**config.mk**
```make
export PLATFORM = ihp-sg13g2
export DESIGN_NAME = fetch_queue_flat
export DESIGN_NICKNAME = d
export VERILOG_FILES = /design/src/rtl/fetch_pkg.sv /design/src/rtl/fetch_queue_if.sv /design/src/rtl/fetch_queue_ram.sv /design/src/rtl/fetch_queue.sv /design/src/flat_wrapper.sv
export SDC_FILE = /design/constraint.sdc
export NUM_CORES = 1
export LEC_CHECK = 0
export BUFFER_PORTS_ARGS = -buffer_cell sg13g2_buf_1
export CAP_MARGIN = 0
export CORE_MARGIN = 24
export CORE_UTILIZATION = 35
export CTS_BUF_LIST = sg13g2_buf_16
export CTS_CLUSTER_SIZE = 6
export DETAILED_ROUTE_END_ITERATION = 8
export PLACE_DENSITY = 0.54
export SLEW_MARGIN = 20
export SYNTH_ARGS = -nofsm -noshare
export SYNTH_HDL_FRONTEND = slang
export SYNTH_SLANG_ARGS = --single-unit
export TNS_END_PERCENT = 50
```
**constraint.sdc**
```tcl
create_clock -name clk -period 1.23 [get_ports clk]
set_input_delay 0.246 -clock clk [delete_from_list [all_inputs] [get_ports clk]]
set_output_delay 0.246 -clock clk [all_outputs]
set_load 0.05 [all_outputs]
```
**src/rtl/fetch_pkg.sv**
```systemverilog
// Shared types and constants for the instruction fetch queue.
// Entry layout, FSM states and the default queue depth live here.
package fetch_pkg;

    localparam int FQ_DEFAULT_DEPTH = 4;
    localparam int FQ_XLEN          = 32;

    typedef enum logic {
        RUN  = 1'b0,
        KILL = 1'b1
    } fq_state_t;

    typedef struct packed {
        logic [FQ_XLEN-1:0] pc;
        logic [FQ_XLEN-1:0] instr;
        logic               fault;
    } fetch_entry_t;

    function automatic logic pc_misaligned(input logic [1:0] pc_lsb);
        return pc_lsb != 2'b00;
    endfunction

endpackage

```
**src/rtl/fetch_queue_if.sv**
```systemverilog
// Fetch-to-decode bundle: memory return, redirect, PC stall and decode handshake.
// master = fetch/decode side driving the queue, slave = the queue itself.
interface fetch_queue_if
    import fetch_pkg::*;
#(
    parameter int DEPTH = FQ_DEFAULT_DEPTH,
    parameter int XLEN  = FQ_XLEN
);
    logic                     in_valid;
    logic [XLEN-1:0]          in_pc;
    logic [XLEN-1:0]          in_instr;
    logic                     flush;
    logic                     stall_o;
    logic                     out_valid;
    logic                     out_ready;
    logic [XLEN-1:0]          out_pc;
    logic [XLEN-1:0]          out_instr;
    logic                     out_fault;
    logic [$clog2(DEPTH):0]   count;

    modport master (
        output in_valid, in_pc, in_instr, flush, out_ready,
        input  stall_o, out_valid, out_pc, out_instr, out_fault, count
    );

    modport slave (
        input  in_valid, in_pc, in_instr, flush, out_ready,
        output stall_o, out_valid, out_pc, out_instr, out_fault, count
    );
endinterface

```
**src/rtl/fetch_queue_ram.sv**
```systemverilog
// Entry storage: DEPTH x fetch_entry_t, registered write, combinational read.
// Latency: written data readable the cycle after the write edge; no backpressure.
// Backpressure: none; the caller owns pointer and occupancy control.
module fetch_queue_ram
    import fetch_pkg::*;
#(
    parameter  int DEPTH = FQ_DEFAULT_DEPTH,
    localparam int AW    = $clog2(DEPTH)
) (
    input  logic          clk,
    input  logic          we_i,
    input  logic [AW-1:0] waddr_i,
    input  fetch_entry_t  wdata_i,
    input  logic [AW-1:0] raddr_i,
    output fetch_entry_t  rdata_o
);

    fetch_entry_t mem_q [DEPTH];

    always_ff @(posedge clk) begin
        if (we_i) begin
            mem_q[waddr_i] <= wdata_i;
        end
    end

    assign rdata_o = mem_q[raddr_i];

endmodule

```
**src/rtl/fetch_queue.sv**
```systemverilog
// Instruction fetch queue: buffers {pc, instr} from imem and hands them to decode.
// Latency: 1 cycle push-to-head (no empty bypass); stall_o rises once count >= DEPTH-1.
// Backpressure: valid/ready to decode; flush kills wrong path. Option: FETCH_QUEUE_MISALIGN_CHECK_EN.
module fetch_queue
    import fetch_pkg::*;
#(
    parameter int DEPTH = FQ_DEFAULT_DEPTH,
    parameter int XLEN  = FQ_XLEN
) (
    input logic          clk,
    input logic          rst,
    fetch_queue_if.slave fq
);

    localparam int AW = $clog2(DEPTH);
    localparam int CW = AW + 1;

    logic [AW-1:0] wr_ptr_q, wr_ptr_d;
    logic [AW-1:0] rd_ptr_q, rd_ptr_d;
    logic [CW-1:0] count_q, count_d;
    fq_state_t     state_q, state_d;

    logic          empty, full, push, pop, wr_en;
    fetch_entry_t  wr_entry, head;

    assign empty = (count_q == '0);
    assign full  = (count_q == CW'(DEPTH));
    assign push  = fq.in_valid && (state_q == RUN) && !fq.flush;
    assign pop   = !empty && fq.out_ready && !fq.flush;
    // A full queue can still take a word when the head leaves in the same cycle.
    assign wr_en = push && (!full || pop);

    always_comb begin
        wr_entry       = '0;
        wr_entry.pc    = FQ_XLEN'(fq.in_pc);
        wr_entry.instr = FQ_XLEN'(fq.in_instr);
`ifdef FETCH_QUEUE_MISALIGN_CHECK_EN
        wr_entry.fault = pc_misaligned(fq.in_pc[1:0]);
`endif
    end

    fetch_queue_ram #(
        .DEPTH (DEPTH)
    ) u_ram (
        .clk     (clk),
        .we_i    (wr_en),
        .waddr_i (wr_ptr_q),
        .wdata_i (wr_entry),
        .raddr_i (rd_ptr_q),
        .rdata_o (head)
    );

    // The word returned in the cycle after a redirect is wrong-path, hence KILL.
    always_comb begin
        state_d = state_q;
        if (fq.flush) begin
            state_d = KILL;
        end else if (state_q == KILL) begin
            state_d = RUN;
        end
    end

    always_comb begin
        wr_ptr_d = wr_ptr_q;
        rd_ptr_d = rd_ptr_q;
        count_d  = count_q;
        if (fq.flush) begin
            wr_ptr_d = '0;
            rd_ptr_d = '0;
            count_d  = '0;
        end else begin
            if (wr_en) begin
                wr_ptr_d = wr_ptr_q + AW'(1);
            end
            if (pop) begin
                rd_ptr_d = rd_ptr_q + AW'(1);
            end
            unique case ({wr_en, pop})
                2'b10:   count_d = count_q + CW'(1);
                2'b01:   count_d = count_q - CW'(1);
                default: count_d = count_q;
            endcase
        end
    end

    always_ff @(posedge clk) begin
        if (rst) begin
            wr_ptr_q <= '0;
            rd_ptr_q <= '0;
            count_q  <= '0;
            state_q  <= RUN;
        end else begin
            wr_ptr_q <= wr_ptr_d;
            rd_ptr_q <= rd_ptr_d;
            count_q  <= count_d;
            state_q  <= state_d;
        end
    end

    assign fq.out_valid = !empty;
    assign fq.out_pc    = empty ? '0 : head.pc[XLEN-1:0];
    assign fq.out_instr = empty ? '0 : head.instr[XLEN-1:0];
    assign fq.stall_o   = (count_q >= CW'(DEPTH - 1));
    assign fq.count     = count_q;

`ifdef FETCH_QUEUE_MISALIGN_CHECK_EN
    assign fq.out_fault = !empty && head.fault;
`else
    logic unused_fault;
    assign unused_fault = head.fault;
    assign fq.out_fault = 1'b0;
`endif

    // Fetch must honour stall_o; a push into a full queue without a pop is dropped.
    overflow_dropped: assert property (@(posedge clk) disable iff (rst) !(push && full && !pop));

endmodule

```
**src/flat_wrapper.sv**
```systemverilog
// flat-port wrapper written by rule: the top's interface ports become plain ports
module fetch_queue_flat import fetch_pkg::*;
#(
    parameter int DEPTH = FQ_DEFAULT_DEPTH,
    parameter int XLEN  = FQ_XLEN
)
  (clk, rst, fq_in_valid, fq_in_pc, fq_in_instr, fq_flush, fq_out_ready, fq_stall_o, fq_out_valid, fq_out_pc, fq_out_instr, fq_out_fault, fq_count);
  fetch_queue_if #(.DEPTH(DEPTH), .XLEN(XLEN)) fq_i ();
  input logic clk;
  input logic rst;
  input wire logic [$bits(fq_i.in_valid)-1:0] fq_in_valid;
  input wire logic [$bits(fq_i.in_pc)-1:0] fq_in_pc;
  input wire logic [$bits(fq_i.in_instr)-1:0] fq_in_instr;
  input wire logic [$bits(fq_i.flush)-1:0] fq_flush;
  input wire logic [$bits(fq_i.out_ready)-1:0] fq_out_ready;
  output wire logic [$bits(fq_i.stall_o)-1:0] fq_stall_o;
  output wire logic [$bits(fq_i.out_valid)-1:0] fq_out_valid;
  output wire logic [$bits(fq_i.out_pc)-1:0] fq_out_pc;
  output wire logic [$bits(fq_i.out_instr)-1:0] fq_out_instr;
  output wire logic [$bits(fq_i.out_fault)-1:0] fq_out_fault;
  output wire logic [$bits(fq_i.count)-1:0] fq_count;
  assign fq_i.in_valid = fq_in_valid;
  assign fq_i.in_pc = fq_in_pc;
  assign fq_i.in_instr = fq_in_instr;
  assign fq_i.flush = fq_flush;
  assign fq_i.out_ready = fq_out_ready;
  assign fq_stall_o = fq_i.stall_o;
  assign fq_out_valid = fq_i.out_valid;
  assign fq_out_pc = fq_i.out_pc;
  assign fq_out_instr = fq_i.out_instr;
  assign fq_out_fault = fq_i.out_fault;
  assign fq_count = fq_i.count;
  fetch_queue #(.DEPTH(DEPTH), .XLEN(XLEN)) u_core (.clk(clk), .rst(rst), .fq(fq_i));
endmodule
```
==> impl_metrics.toml, run 1 <==
[global_route]
grt_max_degree = 9
grt_util_all_layers = 0.05616
grt_overflow = 0
grt_pass1_wl_mm = 58.46
grt_pass1_vias = 7855
antenna_found_initial = 0

[sta]
setup_viol = 64
final-hold-violation-count = 0
period_share = 1.148
finClkSkew_ps = 6.555
fmax_mhz = 707.9
holdWs_ps = 106.9
fanout_violations = 0
setup_tns_ps = -7780
min_period_ps = 1413
slew_viol_final = 0
worstMarginPinSlew_ps = 266.8
setup_ws_ps = -182.6
relSlewSlack = 0.8936
grt_setup_unrepaired = "yes"

[synthesis]
yosys_warnings = 1
ys_ff_latch = 266
syn_avg_cell_area_um2 = 30.01
synth_cell_types = 26
synth.cell_area_um2 = 22600
ys_seq_area_frac = 0.5766
synthCells = 753

[clock_network]
cts-root-buf = "buf_16"
cts_htree_levels = 3
cts_buffers = 54
cts_buffer_depth = 3
cts_sinks = 266
clock_latency_ps = 270
clkTransAtPathRegs_ps = 20
cts_tree = "built"

[power]
p_leak_nw = 2329
finalPower_mw = 25.41
ir_drop_v = 0.009598
p_per_area_nw_per_um2 = 819.9

[die]
initial_core_util = 0.3568
pin_count = 139
die_width_um = 302.1
core_um2 = 63350
rows = 66
die-area_um2 = 91270
die_y_um = 302.1
tap_cells = 0

[drt]
drc_errors = 0
vias = 6960
first_pass_iters = 4
vias_per_cell = 5.346
routed_wl_mm = 39.34
wl_per_cell_um = 30.22
ant_nets = 0
drt-initial-drc-count = 175

[layout]
layout-drive-gt1-share = 0.2427
nNetsFinal = 1360
fin_util = 0.4892
multi_input_area_um2 = 8256
fillCellCount = 3373
diodes = 0
register_area_um2 = 13040
areaGrowthSynthToFinish_pct = 37.12

[critical_path]
critPathMaxFanout = 7
end_kind = "output pin"
critPathKind = "flip-flop to output pin"
worstSetupStartpointType = "flip-flop"
critical_path_arrival_ps = 1170
cp.required_ps = 980

[placement]
dpl.hpwl_mm = 29.74
place_congestion = 0.4919
io_buffers = 137
post-place-ws_ps = -192.0

[status]
violations = "setup timing"
status = "finished, violations left"

[flow_run]
drv_cap = 0

[min_path]
hp-class = "input port to flip-flop"
[through the flow]
stage               std cells  instance area [um2]
floorplan                1018                24650
detailed placement       1209                26930
CTS                      1288                30090
global placement         1209                26930
global route             1302                30990
finish                   1302                30990
[registers in the layout, summed over array words and instances, names as in the netlist, named ones only]
register,count
u_core.u_ram.mem_q,256
u_core.rd_ptr_q,2
u_core.fq.count,3
u_core.state_q,1
u_core.wr_ptr_q,2
[path summary, 6_finish.rpt]
check	start	to	slack, ps	cells after the start
worst max-delay path	flip-flop	fq_out_instr[6]	-180	5
worst min-delay path	rst	u_core.state_q$_SDFF_PP0_	110	2
worst max register to register	u_core.fq.count[2]$_SDFFE_PP0P_	u_core.u_ram.mem_q[2][1]$_DFFE_PP_	10	8
worst min register to register	u_core.u_ram.mem_q[0][5]$_DFFE_PP_	u_core.u_ram.mem_q[0][5]$_DFFE_PP_	310	1
[layout by cell type, fill, tap and decap left out, types with 6 or more instances in the layout]
cell type,instances
tiehi,266
dfrbpq_1,261
mux2_1,241
buf_8,104
buf_1,99
buf_16,90
mux4_1,64
and2_2,60
buf_4,19
mux2_2,17
buf_2,16
inv_1,13
nor2_1,8
nand3_1,7
nand4_1,6
[repair_timing]
action | in CTS | in global routing
setup endpoints to repair | 179 | 310
setup buffers | 12 | 14
resized for setup | 46 | 62
hold buffers | 0 | 0
pin swaps | 14 | 3
[cell families (layout without fill, tap and decap cells)]
family / after synthesis / count (layout) / synth area share
buffers and inverters: 58 / 342 / 0.06262
DFF: 266 / 266 / 0.5766
xor gates and xnor gates: 3 / 3 / 0.001927
and+or+nand+nor: 95 / 95 / 0.03829
other: 2 / 267 / 0.0006423
muxes: 322 / 322 / 0.3164
AOI/OAI and AO/OA: 7 / 7 / 0.003532
[final cells by class]
cell class	instances	area share
multi-input cells	427	0.2664
tie cells	267	0.06253
clock inverters	10	0.001932
clock buffers	57	0.08343
inverters	4	0.0007026
flip-flops and latches	266	0.4208
repair buffers	271	0.1642
[Yosys cell counts, drive strengths merged]
| cell type | number | area [um2] |
|---|---|---|
| tiehi | 1 | 7.258 |
| tielo | 1 | 7.258 |
| inv | 4 | 21.77 |
| buf | 54 | 1393 |
| dfrbpq | 266 | 13030 |
| and2 | 65 | 589.7 |
| xnor2 | 2 | 29.03 |
| nand4 | 6 | 65.32 |
| or2 | 2 | 18.14 |
| a21o | 3 | 38.10 |
| nand3 | 7 | 63.50 |
| nor2b | 3 | 27.22 |
| xor2 | 1 | 14.52 |
| a21oi | 4 | 41.73 |
| nand2b | 2 | 23.59 |
| mux2 | 258 | 4712 |
| mux4 | 64 | 2439 |
| nor2 | 9 | 65.32 |
| or3 | 1 | 12.70 |
[critical path: stages, from the launching register on]
cell	delay, ps
dfrbpq_2	200
buf_8	110
buf_4	140
mux4_1	260
and2_2	110
buf_8	90
[power by group]
part,switching (mW),total [mW],internal [mW]
combinational,0.780,2.13,1.35
clock,2.92,9.68,6.75
sequential,0.376,13.6,13.2
total,4.08,25.4,21.3
[layer usage]
metal / vias up / GRT usage / routed length [um]
Metal1: 3867 / - / -
Metal2: 3058 / 0.1333 / 21240
Metal3: 35 / 0.09491 / 17830
Metal4: 0 / 0 / 272
Metal5: - / 0 / 0
No activity file was read; power rests on OpenSTA's default activity.
==> run 2: changes to the inputs <==
Settings changed: PLACE_DENSITY 0.54 to 0.62.
==> run 2 against run 1 <==
  * The run still ends with setup timing unresolved
  * Clock power barely moved
  * Cell count fell by 1.2%
  * Setup slack got worse by 9.9 ps
  * Clock skew barely moved
  * Critical path depth rose by 1
  * Largest cell class unchanged
  * Largest power group unchanged
  * Highest routed layer unchanged
  * Register-to-register slack barely moved
  * Critical endpoint is now fq_out_instr[14]
  * Sequential share of layout area rose by 0.98 points
  * Non-clock buffer count fell by 12
  * Maximum frequency fell by 0.70%
  * Worst hold slack improved by 15 ps
==> impl_metrics.toml, run 2 (synthesized netlist as in run 1, its figures left out) <==
[status]
status = "finished, violations left"
violations = "setup timing"

[clock_network]
cts_sinks = 266
cts_buffers = 54
hold_buffers = 0
cts_buffer_depth = 3
cts_tree = "built"
clkTransAtPathRegs_ps = 20
cts-root-buf = "buf_16"
clock_latency_ps = 270
cts_htree_levels = 3

[sta]
finClkSkew_ps = 6.796
setup_viol = 64
fanout_violations = 0
slew_viol_final = 0
grt_setup_unrepaired = "yes"
min_period_ps = 1423
relSlewSlack = 0.8949
fmax_mhz = 703.0
worstMarginPinSlew_ps = 263.5
setup_ws_ps = -192.6
final-hold-violation-count = 0
period_share = 1.157

[drt]
ant_nets = 0
vias = 6904
routed_wl_mm = 40.10
first_pass_iters = 4
vias_per_cell = 5.369
drt-initial-drc-count = 200
drc_errors = 0
wl_per_cell_um = 31.18

[layout]
fillCellCount = 3397
layout-drive-gt1-share = 0.2372
nNetsFinal = 1348
multi_input_area_um2 = 8252
areaGrowthSynthToFinish_pct = 34.02
register_area_um2 = 13040
fin_cells = 1286
largest_reg_flops = 256
layout.cells.most_common = "tiehi"
final_cell_mix = "266 x tiehi, 261 x dfrbpq_1, 241 x mux2_1, 102 x buf_8, 97 x buf_1"
regMostFlops = "u_core.u_ram.mem_q"
diodes = 0

[power]
p_per_area_nw_per_um2 = 839.0
ir_drop_v = 0.01012
p_leak_nw = 2361

[placement]
place_congestion = 0.4812
dpl.hpwl_mm = 30.59
post-place-ws_ps = -142.7
io_buffers = 137
dpl.cell_count = 1207

[critical_path]
cp.required_ps = 980
critPathKind = "flip-flop to output pin"
critPathMaxFanout = 5
end_kind = "output pin"
critical_path_arrival_ps = 1180
worstSetupStartpointType = "flip-flop"

[flow_run]
drv_cap = 0

[global_route]
grt_pass1_wl_mm = 60.15
antenna_found_initial = 0
grt_max_degree = 9
grt_overflow = 0
grt_pass1_vias = 7964
grt_util_all_layers = 0.05763

[die]
die_width_um = 302.1
pin_count = 139
tap_cells = 0
initial_core_util = 0.3568
core_um2 = 63350
die-area_um2 = 91270
rows = 66
die_y_um = 302.1

[min_path]
hp-class = "input port to flip-flop"
-- run 2: cell types whose count changed in the layout (fill, tap and decap cells not counted), sizes merged --
cell and change:
buf -12, inv -4
-- run 2: repair_timing --
action / 4_1_cts / 5_1_grt
resized for setup: 24 / 33
pin swaps: 16 / 9
setup buffers: 5 / 11
setup endpoints to repair: 79 / 241
-- run 2: area by class of cell --
cell class	count	share of cell area
flip-flops and latches	266	0.4305
clock inverters	6	0.001258
multi-input cells	427	0.2725
inverters	4	0.0007189
tie cells	267	0.06398
repair buffers	259	0.1457
clock buffers	57	0.08537
-- run 2: worst max-delay path: stages (launching register included) --
cell	delay [ps]
dfrbpq_2	230
buf_8	100
buf_16	80
buf_16	80
mux4_1	230
and2_2	100
buf_8	90
-- run 2: worst paths after layout --
check                                                    startpoint                                   to  slack (ps)  depth (start not counted)
worst max-delay path                                      flip-flop                     fq_out_instr[14]        -190                          6
worst min-delay path                                            rst            u_core.state_q$_SDFF_PP0_         120                          2
worst max register to register      u_core.fq.count[1]$_SDFFE_PP0P_  u_core.u_ram.mem_q[3][59]$_DFFE_PP_          10                          8
worst min register to register  u_core.u_ram.mem_q[1][40]$_DFFE_PP_  u_core.u_ram.mem_q[1][40]$_DFFE_PP_         310                          1
-- run 2: report_power, final --
| part | switching (mW) | internal, mW |
|---|---|---|
| clock | 2.96 | 6.74 |
| combinational | 0.777 | 1.31 |
| sequential | 0.389 | 13.2 |
| total | 4.12 | 21.3 |
-- run 2: through the flow --
step	utilization	setup TNS [ps]	total power, mW	instance area [um2]	hold WS (ps)
CTS	0.4712	-13890	25.52	29850	87.51
finish	0.4781	-9739	25.41	30290	122.0
detailed placement	0.4251	-22030	15.75	26930	309.8
global route	0.4781	-21700	26.13	30290	101.1
global placement	0.4251	-12410	15.71	26930	308.1
floorplan	-	-14.62	15.05	24650	298.7
-- run 2: per-layer routing --
layer,vias up,wire (um),global-route usage,share of wire
Metal1,3840,-,-,-
Metal2,3054,22000,0.1369,0.55
Metal3,10,18070,0.09738,0.45
Metal4,0,34,0,0.00085
Metal5,-,0,0,0
==> run 3: changes to the inputs <==
Settings changed: CTS_BUF_LIST sg13g2_buf_16 to not set.
==> run 3 against run 2 <==
  * The flow still finishes with violations (setup timing)
  * Cell area decreased by 0.78%
  * Power decreased by 2.4%
  * Register-to-register slack improved by 40 ps
  * First-iteration DRC count increased by 5.0%
  * Global-route usage about the same
  * Critical endpoint unchanged
  * Sequential power about the same
  * Setup slack got worse by 56 ps
  * Maximum frequency decreased by 3.8%
==> impl_metrics.toml, run 3 (synthesized netlist as in run 1, its figures left out) <==
[status]
status = "finished, violations left"
violations = "setup timing"

[min_path]
hp-class = "input port to flip-flop"

[layout]
regMostFlops = "u_core.u_ram.mem_q"
largest_reg_flops = 256
diodes = 0
fin_util = 0.4744
fillCellCount = 3412
nNetsFinal = 1345
fin_cells = 1283
layout.cells.most_common = "tiehi"
layout-drive-gt1-share = 0.2385
areaGrowthSynthToFinish_pct = 32.96
final_cell_mix = "266 x tiehi, 261 x dfrbpq_1, 241 x mux2_1, 106 x buf_8, 98 x buf_1"

[sta]
relSlewSlack = 0.8957
period_share = 1.202
grt_setup_unrepaired = "yes"
holdWs_ps = 73.05
fmax_mhz = 676.2
fanout_violations = 0
worstMarginPinSlew_ps = 261.4
setup_ws_ps = -248.9
finClkSkew_ps = 11.75
min_period_ps = 1479
final-hold-violation-count = 0
setup_viol = 64
slew_viol_final = 0

[drt]
wl_metal2_mm = 21.78
wl_metal3_mm = 18.10
drt-initial-drc-count = 210
vias = 6903
ant_nets = 0
wl_per_cell_um = 31.17
drc_errors = 0
wl_metal4_um = 119
first_pass_iters = 4
routed_wl_mm = 39.99
vias_per_cell = 5.380

[global_route]
top_usage_layer = "Metal2"
grt_overflow = 0
grt_pass1_wl_mm = 60.17
metal4_usage = 0
grt_util_all_layers = 0.05781
grt_pass1_vias = 7952
antenna_found_initial = 0
grtUsagemetal3 = 0.09843
grt_max_degree = 9
grt_util_metal2 = 0.1364

[clock_network]
cts-root-buf = "buf_8"
cts_tree = "built"
cts_buffers = 54
clkTransAtPathRegs_ps = 30
cts_htree_levels = 3
clock_latency_ps = 320
hold_buffers = 0
cts_sinks = 266
cts_buffer_depth = 3

[die]
rows = 66
pin_count = 139
die-area_um2 = 91270
core_um2 = 63350
die_y_um = 302.1
tap_cells = 0
initial_core_util = 0.3568
die_width_um = 302.1

[critical_path]
crit_chain = "buf_8 -> buf_16 -> buf_16 -> mux4_1 -> and2_2 -> buf_8"
critical_path_arrival_ps = 1230
end_kind = "output pin"
crit_buf_inv = 4
worstSetupStartpointType = "flip-flop"
critPathKind = "flip-flop to output pin"
slowest_delay_ps = 240
slowest_stage = "dfrbpq_2"
critPathMaxFanout = 5
crit_family = "buffers and inverters"
cp.required_ps = 980

[placement]
place_congestion = 0.4812
dpl.cell_count = 1207
io_buffers = 137
dpl.hpwl_mm = 30.59

[power]
ir_drop_v = 0.009053
p_per_area_nw_per_um2 = 825.0
p_leak_nw = 2370

[flow_run]
drv_cap = 0
## run 3: what timing repair did
item,in CTS,in global routing
pin swaps,20,10
gates resized for setup,30,23
setup buffers,5,9
setup endpoints to repair,78,244
## run 3: stage by stage
| stage | total power [mW] | worst slack (ps) | cell area [um2] | TNS (ps) |
|---|---|---|---|---|
| 2_1_floorplan | 15.05 | -14.62 | 24650 | -14.62 |
| 3_3_place_gp | 15.71 | -116.2 | 26930 | -12410 |
| 3_5_place_dp | 15.75 | -142.7 | 26930 | -22030 |
| 4_1_cts | 24.93 | -313.0 | 29730 | -16720 |
| 5_1_grt | 25.51 | -354.2 | 30050 | -22930 |
| 6_report | 24.79 | -248.9 | 30050 | -13150 |
## run 3: final cells by class
class	count	area, um2	area share
Clock buffer	62	2426	0.08073
Clock inverter	1	10.89	0.0003623
Inverter	4	21.77	0.0007246
Multi-Input combinational cell	427	8252	0.2746
Sequential cell	266	13040	0.4339
Tie cell	267	1938	0.06448
Timing Repair Buffer	256	4362	0.1452
## run 3: worst paths after layout
kind	start	end	slack (ps)	cells after the start
worst max-delay path	flip-flop	fq_out_instr[14]	-250	6
worst min-delay path	rst	u_core.state_q$_SDFF_PP0_	70	2
worst max register to register	u_core.fq.count[1]$_SDFFE_PP0P_	u_core.u_ram.mem_q[3][16]$_DFFE_PP_	50	8
worst min register to register	u_core.u_ram.mem_q[3][37]$_DFFE_PP_	u_core.u_ram.mem_q[3][37]$_DFFE_PP_	310	1
## run 3: routing by layer
| metal | up-vias | share of wire |
|---|---|---|
| Metal4 | 0 | 0.0030 |
| Metal3 | 22 | 0.45 |
| Metal5 | - | 0 |
| Metal1 | 3832 | - |
| Metal2 | 3049 | 0.54 |
## run 3: power by group
| part | switching [mW] | internal, mW |
|---|---|---|
| sequential | 0.391 | 13.2 |
| clock | 2.87 | 6.22 |
| combinational | 0.774 | 1.31 |
